==> config.mk <==
export PLATFORM = asap7
export DESIGN_NAME = ip_hdr_stream_insert
export DESIGN_NICKNAME = d
export VERILOG_FILES = /design/src/rtl/ip_hdr_stream_insert.sv
export SDC_FILE = /design/constraint.sdc
export NUM_CORES = 1
export LEC_CHECK = 0
export BUFFER_PORTS_ARGS = -buffer_cell BUFx4_ASAP7_75t_R
export CAP_MARGIN = 10
export CORE_MARGIN = 3
export CORE_UTILIZATION = 53
export CORNER = TC
export CTS_CLUSTER_SIZE = 10
export DETAILED_ROUTE_END_ITERATION = 10
export MAX_ROUTING_LAYER = M5
export PLACE_DENSITY = 0.92
export SLEW_MARGIN = 30
export SYNTH_ARGS = -nofsm -noshare
export SYNTH_HDL_FRONTEND = slang
export SYNTH_SLANG_ARGS = --single-unit
export TNS_END_PERCENT = 1
==> constraint.sdc <==
# times in ps, capacitances in fF
create_clock -name clk -period 320 [get_ports clk]
set_clock_uncertainty 15 [all_clocks]
set_input_delay 64 -clock clk [delete_from_list [all_inputs] [get_ports clk]]
set_output_delay 64 -clock clk [all_outputs]
set_load 0.5 [all_outputs]
==> src/rtl/ip_hdr_stream_insert.sv <==
// ip_hdr_stream_insert
//   Prepends a checksummed 20-byte IPv4 header to a payload stream. The output
//   is one contiguous MSB-first byte stream, realigned across bus beats, and
//   feeds the Ethernet/MAC framing stage. A per-packet timestamp travels with
//   every output beat.
//
// Ports
//   clk, rst                   clock, asynchronous active-low reset
//   src_insert_hdr_val/...     header + timestamp input (valid/ready)
//   insert_src_hdr_rdy         header accepted
//   src_insert_data_*          payload beats, byte 0 at MSB, padbytes on last
//   insert_src_data_rdy        payload beat accepted
//   insert_dst_data_*          realigned output beats (valid/ready)
//   insert_dst_timestamp       packet timestamp, constant for a whole packet
//   dst_insert_data_rdy        downstream ready
//   dbg_state_o                current FSM state (IDLE/ZERO/STREAM/DRAIN)
//
// Handshake: a transfer happens on a clock edge where valid && ready are both
// high. Valid never depends on ready; ready may depend on valid-free state.

package ip_hdr_stream_insert_pkg;

  typedef struct packed {
    logic [3:0]  version;
    logic [3:0]  ihl;
    logic [7:0]  tos;
    logic [15:0] tot_len;
    logic [15:0] id;
    logic [2:0]  flags;
    logic [12:0] frag_off;
    logic [7:0]  ttl;
    logic [7:0]  protocol;
    logic [15:0] checksum;
    logic [31:0] src_addr;
    logic [31:0] dst_addr;
  } ip_pkt_hdr;

  typedef struct packed {
    logic [31:0] sec;
    logic [31:0] nsec;
  } tracker_stats_struct;

endpackage

module ip_hdr_stream_insert
  import ip_hdr_stream_insert_pkg::*;
#(
  parameter int DATA_W     = 256,
  parameter int DATA_BYTES = DATA_W / 8,
  parameter int PAD_W      = $clog2(DATA_BYTES)
) (
  input  logic                clk,
  input  logic                rst,
  input  logic                src_insert_hdr_val,
  input  ip_pkt_hdr           src_insert_ip_hdr,
  input  tracker_stats_struct src_insert_timestamp,
  output logic                insert_src_hdr_rdy,
  input  logic                src_insert_data_val,
  input  logic [DATA_W-1:0]   src_insert_data,
  input  logic                src_insert_data_last,
  input  logic [PAD_W-1:0]    src_insert_data_padbytes,
  output logic                insert_src_data_rdy,
  output logic                insert_dst_data_val,
  output logic [DATA_W-1:0]   insert_dst_data,
  output logic                insert_dst_data_last,
  output logic [PAD_W-1:0]    insert_dst_data_padbytes,
  output tracker_stats_struct insert_dst_timestamp,
  input  logic                dst_insert_data_rdy,
  output logic [1:0]          dbg_state_o
);

  localparam int HDR_BYTES = 20;
  localparam int HDR_W     = HDR_BYTES * 8;
  localparam int C_BYTES   = DATA_BYTES - HDR_BYTES;
  localparam int C_W       = C_BYTES * 8;
  localparam int CNT_W     = PAD_W + 1;

  localparam logic [CNT_W-1:0] DB_L     = CNT_W'(DATA_BYTES);
  localparam logic [CNT_W-1:0] C_L      = CNT_W'(C_BYTES);
  localparam logic [CNT_W-1:0] HDR_L    = CNT_W'(HDR_BYTES);
  localparam logic [15:0]      ZERO_LEN = 16'(HDR_BYTES);

  typedef enum logic [1:0] {
    S_IDLE   = 2'd0,
    S_ZERO   = 2'd1,
    S_STREAM = 2'd2,
    S_DRAIN  = 2'd3
  } state_e;

  state_e              state_q, state_d;
  logic                run_q;
  logic [HDR_W-1:0]    carry_q;
  tracker_stats_struct ts_q;
  logic [CNT_W-1:0]    drain_q;

  logic                out_val_q;
  logic [DATA_W-1:0]   out_data_q, out_data_d;
  logic                out_last_q, out_last_d;
  logic [PAD_W-1:0]    out_pad_q, out_pad_d;
  tracker_stats_struct out_ts_q;
  logic                out_load;

  logic                ld_ok;
  logic                hdr_rdy, data_rdy;
  logic                hdr_fire, data_fire;
  logic [CNT_W-1:0]    beat_v;
  logic                beat_big;

  // Mask that keeps the top n bytes of a beat and clears the rest.
  function automatic logic [DATA_W-1:0] keep_top(input logic [CNT_W-1:0] n);
    logic [CNT_W+2:0] sh;
    sh = {n, 3'b000};
    return ~({DATA_W{1'b1}} >> sh);
  endfunction

  // out_reg may take a new beat when empty or when it drains this cycle.
  assign ld_ok     = !out_val_q || dst_insert_data_rdy;
  assign hdr_fire  = src_insert_hdr_val && hdr_rdy;
  assign data_fire = src_insert_data_val && data_rdy;

  // Valid bytes of the current input beat.
  assign beat_v   = src_insert_data_last ? (DB_L - {1'b0, src_insert_data_padbytes}) : DB_L;
  // Last beat whose bytes do not all fit behind the carried 20 bytes.
  assign beat_big = src_insert_data_last && (beat_v > C_L);

  // State register
  always_ff @(posedge clk or negedge rst) begin
    if (!rst) state_q <= S_IDLE;
    else      state_q <= state_d;
  end

  // Next-state logic
  always_comb begin
    state_d = state_q;
    case (state_q)
      S_IDLE: begin
        if (hdr_fire) begin
          state_d = (src_insert_ip_hdr.tot_len == ZERO_LEN) ? S_ZERO : S_STREAM;
        end
      end
      S_ZERO: begin
        if (ld_ok) state_d = S_IDLE;
      end
      S_STREAM: begin
        if (data_fire && src_insert_data_last) begin
          state_d = beat_big ? S_DRAIN : S_IDLE;
        end
      end
      S_DRAIN: begin
        if (ld_ok) state_d = S_IDLE;
      end
      default: state_d = S_IDLE;
    endcase
  end

  // Output logic: source readies and the next out_reg contents
  always_comb begin
    hdr_rdy    = 1'b0;
    data_rdy   = 1'b0;
    out_load   = 1'b0;
    out_data_d = '0;
    out_last_d = 1'b0;
    out_pad_d  = '0;
    case (state_q)
      S_IDLE: begin
        // run_q keeps the header ready low until the first edge after reset.
        hdr_rdy = run_q && ld_ok;
      end
      S_ZERO: begin
        out_load   = ld_ok;
        out_data_d = {carry_q, {C_W{1'b0}}};
        out_last_d = 1'b1;
        out_pad_d  = C_L[PAD_W-1:0];
      end
      S_STREAM: begin
        data_rdy   = ld_ok;
        out_load   = data_fire;
        out_data_d = {carry_q, src_insert_data[DATA_W-1 -: C_W]};
        if (src_insert_data_last && !beat_big) begin
          // Packet ends in this beat: clear the bytes beyond header + V.
          out_data_d = out_data_d & keep_top(HDR_L + beat_v);
          out_last_d = 1'b1;
          out_pad_d  = PAD_W'(C_L - beat_v);
        end
      end
      S_DRAIN: begin
        out_load   = ld_ok;
        out_data_d = {carry_q, {C_W{1'b0}}} & keep_top(drain_q);
        out_last_d = 1'b1;
        out_pad_d  = PAD_W'(DB_L - drain_q);
      end
      default: ;
    endcase
  end

  // Carry, timestamp and output register
  always_ff @(posedge clk or negedge rst) begin
    if (!rst) begin
      run_q      <= 1'b0;
      carry_q    <= '0;
      ts_q       <= '0;
      drain_q    <= '0;
      out_val_q  <= 1'b0;
      out_data_q <= '0;
      out_last_q <= 1'b0;
      out_pad_q  <= '0;
      out_ts_q   <= '0;
    end else begin
      run_q <= 1'b1;
      if (hdr_fire) begin
        carry_q <= src_insert_ip_hdr;
        ts_q    <= src_insert_timestamp;
      end else if (data_fire) begin
        // The low 20 bytes ride into the next output beat.
        carry_q <= src_insert_data[HDR_W-1:0];
        drain_q <= beat_v - C_L;
      end
      if (out_load) begin
        out_val_q  <= 1'b1;
        out_data_q <= out_data_d;
        out_last_q <= out_last_d;
        out_pad_q  <= out_pad_d;
        out_ts_q   <= ts_q;
      end else if (dst_insert_data_rdy) begin
        out_val_q <= 1'b0;
      end
    end
  end

  assign insert_src_hdr_rdy       = hdr_rdy;
  assign insert_src_data_rdy      = data_rdy;
  assign insert_dst_data_val      = out_val_q;
  assign insert_dst_data          = out_data_q;
  assign insert_dst_data_last     = out_last_q;
  assign insert_dst_data_padbytes = out_pad_q;
  assign insert_dst_timestamp     = out_ts_q;
  assign dbg_state_o              = state_q;

endmodule

==> metrics.md <==
| Metric | Value |
|---|---|
| Slowest cell delay on critical path | `68 ps` |
| Violated checks | `setup timing` |
| Critical-path maximum fanout | `15` |
| Placed inst area | `471 µm²` |
| First-pass GRT wire length | `22,900 µm` |
| Worst ir drop on vdd | `0.00964 V` |
| Dpl hpwl | `9910 µm` |
| Library cells used by synthesis | `41` |
| Worst EP required | `387 ps` |
| Critical path capture point type | `register` |
| Terminating pin of the worst hold path | `carry_q[46]` |
| Global Route Usage Sum | `24.0%` |
| Maxcap violations | `0` |
| Terminus of the critical flop-to-flop path | `insert_dst_data[9]` |
| Final Worst Setup Slack | `-21.3 ps` |
| Routed wirelength normalized by instance count | `3.67 µm` |
| Syn Area/Cell | `0.162 µm²` |
| Final Wtd Congestion | `0.700` |
| Dominant cells by area after synthesis | `DFFASRHQNx1 59%, OAI22x1 6.2%, INVx1 6.1%, AO32x1 5.8%, AO21x1 5.7%` |
| Worst min-delay path startpoint | `src_insert_ip_hdr[46]` |
| Number of buffers created by CTS | `61` |
| Remaining routing DRC violations | `0` |
| Worst Reg2Reg Path Length in Cells | `8` |
| Clock transition time at the flip-flop clock pins of the worst setup and hold paths | `12 ps` |
| Number of detailed-routing iterations run before antenna repair | `5` |
| Vias post-DR | `36,600` |
| DRT iter0 DRCs | `1,360` |
| Post-layout instance count excluding filler cells | `4,607` |
| Flip-flop and latch count after synthesis | `560` |
| Via density per instance | `7.95` |
| Most frequent cells in the layout | `814 x BUFx4, 781 x BUFx2, 561 x TIEHIx1, 560 x DFFASRHQNx1, 498 x INVx1` |
| Buffers from clock root to sink, at most | `3` |
| Maximum level of the CTS H-tree | `2` |
| Worst Hold Path Cells | `4` |
| Vias in the first global route | `32,500` |
| Die height | `32.0 µm` |
| Slew margin rel. | `51.5%` |
| Share of cells above drive strength 1 | `44.1%` |
| Row Count | `95` |
| Transition time at the pin with the least slew margin | `155 ps` |
| Area fraction of the dominant cell type after synthesis | `59.1%` |
| Die area | `0.00103 mm²` |
| Ant. Diodes | `0` |
| Leakage power figure | `411 nW` |
| Standard cell core area | `666 µm²` |
| Critical setup path kind | `reg2reg` |
| # IOs | `822` |
| Cell with the biggest individual delay on the critical path | `DFFASRHQNx1` |
| Most common cell after layout, fill and taps aside | `BUFx4` |
| Worst reg2reg startpoint | `dbg_state_o[0]` |
| Final Critical Period | `341 ps` |
| Post-synthesis instance area | `359 µm²` |
| DRT Wirelength | `16,900 µm` |
| Setup slack of the most critical reg-to-reg path | `-21 ps` |
| Cell type with the highest aggregate area in the netlist | `DFFASRHQNx1` |
| Fin area | `551 µm²` |
| Power after layout | `11.5 mW` |
| Placed Cells incl. Taps | `3,752` |
| Die width | `32.0 µm` |
| Sink Count | `560` |
| Largest net degree at the start of global routing | `169` |
| Worst-skew pair later-pin latency | `113 ps` |
| Post-Place Worst Slack | `-3.49 ps` |
| Sequential-to-total area share from yosys stat | `59.1%` |
| Clock Tree Root | `BUFx8` |
| Number of buffers inserted by port buffering | `821` |
| Crit path arrival time | `409 ps` |
| Run status | `finished, violations left` |
| Remaining Overflow, GRT | `0` |
| RSZ-0062 raised after global routing | `true` |
| Clock tree from TritonCTS | `built` |
| Total power per unit cell area | `20,800 mW/mm²` |
| Async set or reset register ratio after synthesis | `100%` |
| Number of endpoints failing setup at the final stage | `127` |
| Signed area change from the synthesized netlist to the final layout | `53.2%` |
| Count of antenna-violating nets left after detailed routing | `0` |
| Main flop type after synthesis | `DFFASRHQNx1` |
| Initial cell density of the core | `53.9%` |
| Max-slew violation total from the final report | `0` |
| Maximum frequency from static timing analysis | `2.93 GHz` |
| Post-route fraction of the period consumed by the critical path | `107%` |
| Synth Warn # | `1` |
| Critical path startpoint category | `register` |
| Class of the worst hold path | `in2reg` |
| Cell chain of the critical path | `BUFx3 > BUFx6f > INVx4 > BUFx3 > OR4x1 > BUFx6f > AOI21x1 > AO22x1` |
| Post-Syn Instances | `2,219` |
| Number of nets in the layout | `4,859` |
| Hold violation count in the final report | `0` |
critical path, delay by kind of cell, from the launching register on:
kind	cells	cell delay (ps)
simple gates	1	40
compound gates	2	82
buf+inv	5	101
flops	1	68
kinds of logic after synthesis:
kind of cell | after synthesis | share of synthesized area, %
AO/OA/AOI/OAI | 826 | 26.5
buffers and inverters | 682 | 10.4
flip-flops | 560 | 59.1
AND/OR/NAND/NOR | 144 | 3.73
XOR/XNOR | 6 | 0.268
other | 1 | 0.0122
report_power, final:
group	switching [mW]	internal, mW
Sequential	0.820	3.41
Clock	0.868	1.29
Combinational	2.49	2.58
Total	4.18	7.28
metrics by stage:
| step | setup TNS [ps] | hold slack, ps | util (%) |
|---|---|---|---|
| CTS | -60.2 | 0.0671 | 82.0 |
| global placement | 0 | 41.0 | 70.7 |
| global route | -1828 | -0.0332 | 82.6 |
| detailed placement | -50.0 | 41.7 | 70.7 |
| floorplan | 0 | 27.8 | - |
| finish | -908 | 3.65 | 82.6 |
repair_timing:
action                     in CTS  in global routing
pin swaps                       2                  9
hold buffers                  749                 33
setup endpoints to repair       5                368
setup buffers                   9                  0
hold endpoints to repair      395                 30
cell type report:
type                            instances  area (µm²)
Fill cell                            1823         116
Tap cell                              238        6.94
Multi-Input combinational cell        976         110
Inverter                              502        22.1
Timing Repair Buffer                 1706         155
Clock inverter                          1       0.146
Clock buffer                           63        19.5
Sequential cell                       560         212
Tie cell                              561        24.5
worst max path at each step:
stage / start / endpoint / cells after the start
after floorplan: src_insert_data_val / insert_dst_data[100] / 8
after detailed placement: dst_insert_data_rdy / carry_q[121] / 7
after global routing: dbg_state_o[1] / insert_src_data_rdy / 4
after global placement: dst_insert_data_rdy / carry_q[125] / 7
after CTS: dbg_state_o[1] / insert_src_data_rdy / 4
final: dbg_state_o[0] / insert_dst_data[9] / 8
cells in the mapped netlist, drive strengths merged, types with 2 or more instances:
| cell | count |
|---|---|
| AND3 | 10 |
| NOR2 | 75 |
| OAI22 | 152 |
| AND4 | 10 |
| OAI21 | 9 |
| AO21 | 235 |
| AND2 | 4 |
| INV | 502 |
| OA211 | 6 |
| AOI22 | 3 |
| OA21 | 77 |
| AO22 | 81 |
| AOI21 | 69 |
| BUF | 180 |
| OR2 | 6 |
| OR4 | 19 |
| XNOR2 | 4 |
| AO32 | 178 |
| XOR2 | 2 |
| AO211 | 2 |
| DFFASRHQN | 560 |
| AO31 | 2 |
| OR3 | 13 |
| OA22 | 2 |
| AO221 | 9 |
| NAND2 | 4 |
per-layer routing:
layer | GRT usage (%) | share of wire (%) | routed length, µm
M7 | - | 0 | 0
M6 | - | 0 | 0
M5 | 10.3 | 10 | 1760
M4 | 10.4 | 20 | 3430
M3 | 37.2 | 47 | 7970
M2 | 32.9 | 22 | 3760
flip-flops by register name, indices dropped and copies added, names as in the netlist:
signal	flops
insert_dst_data	256
carry_q	160
insert_dst_timestamp	64
ts_q	64
drain_q	6
insert_dst_data_padbytes	5
dbg_state_o	2
insert_dst_data_last	1
insert_dst_data_val	1
run_q	1
Power figures use the tool's default switching activity.
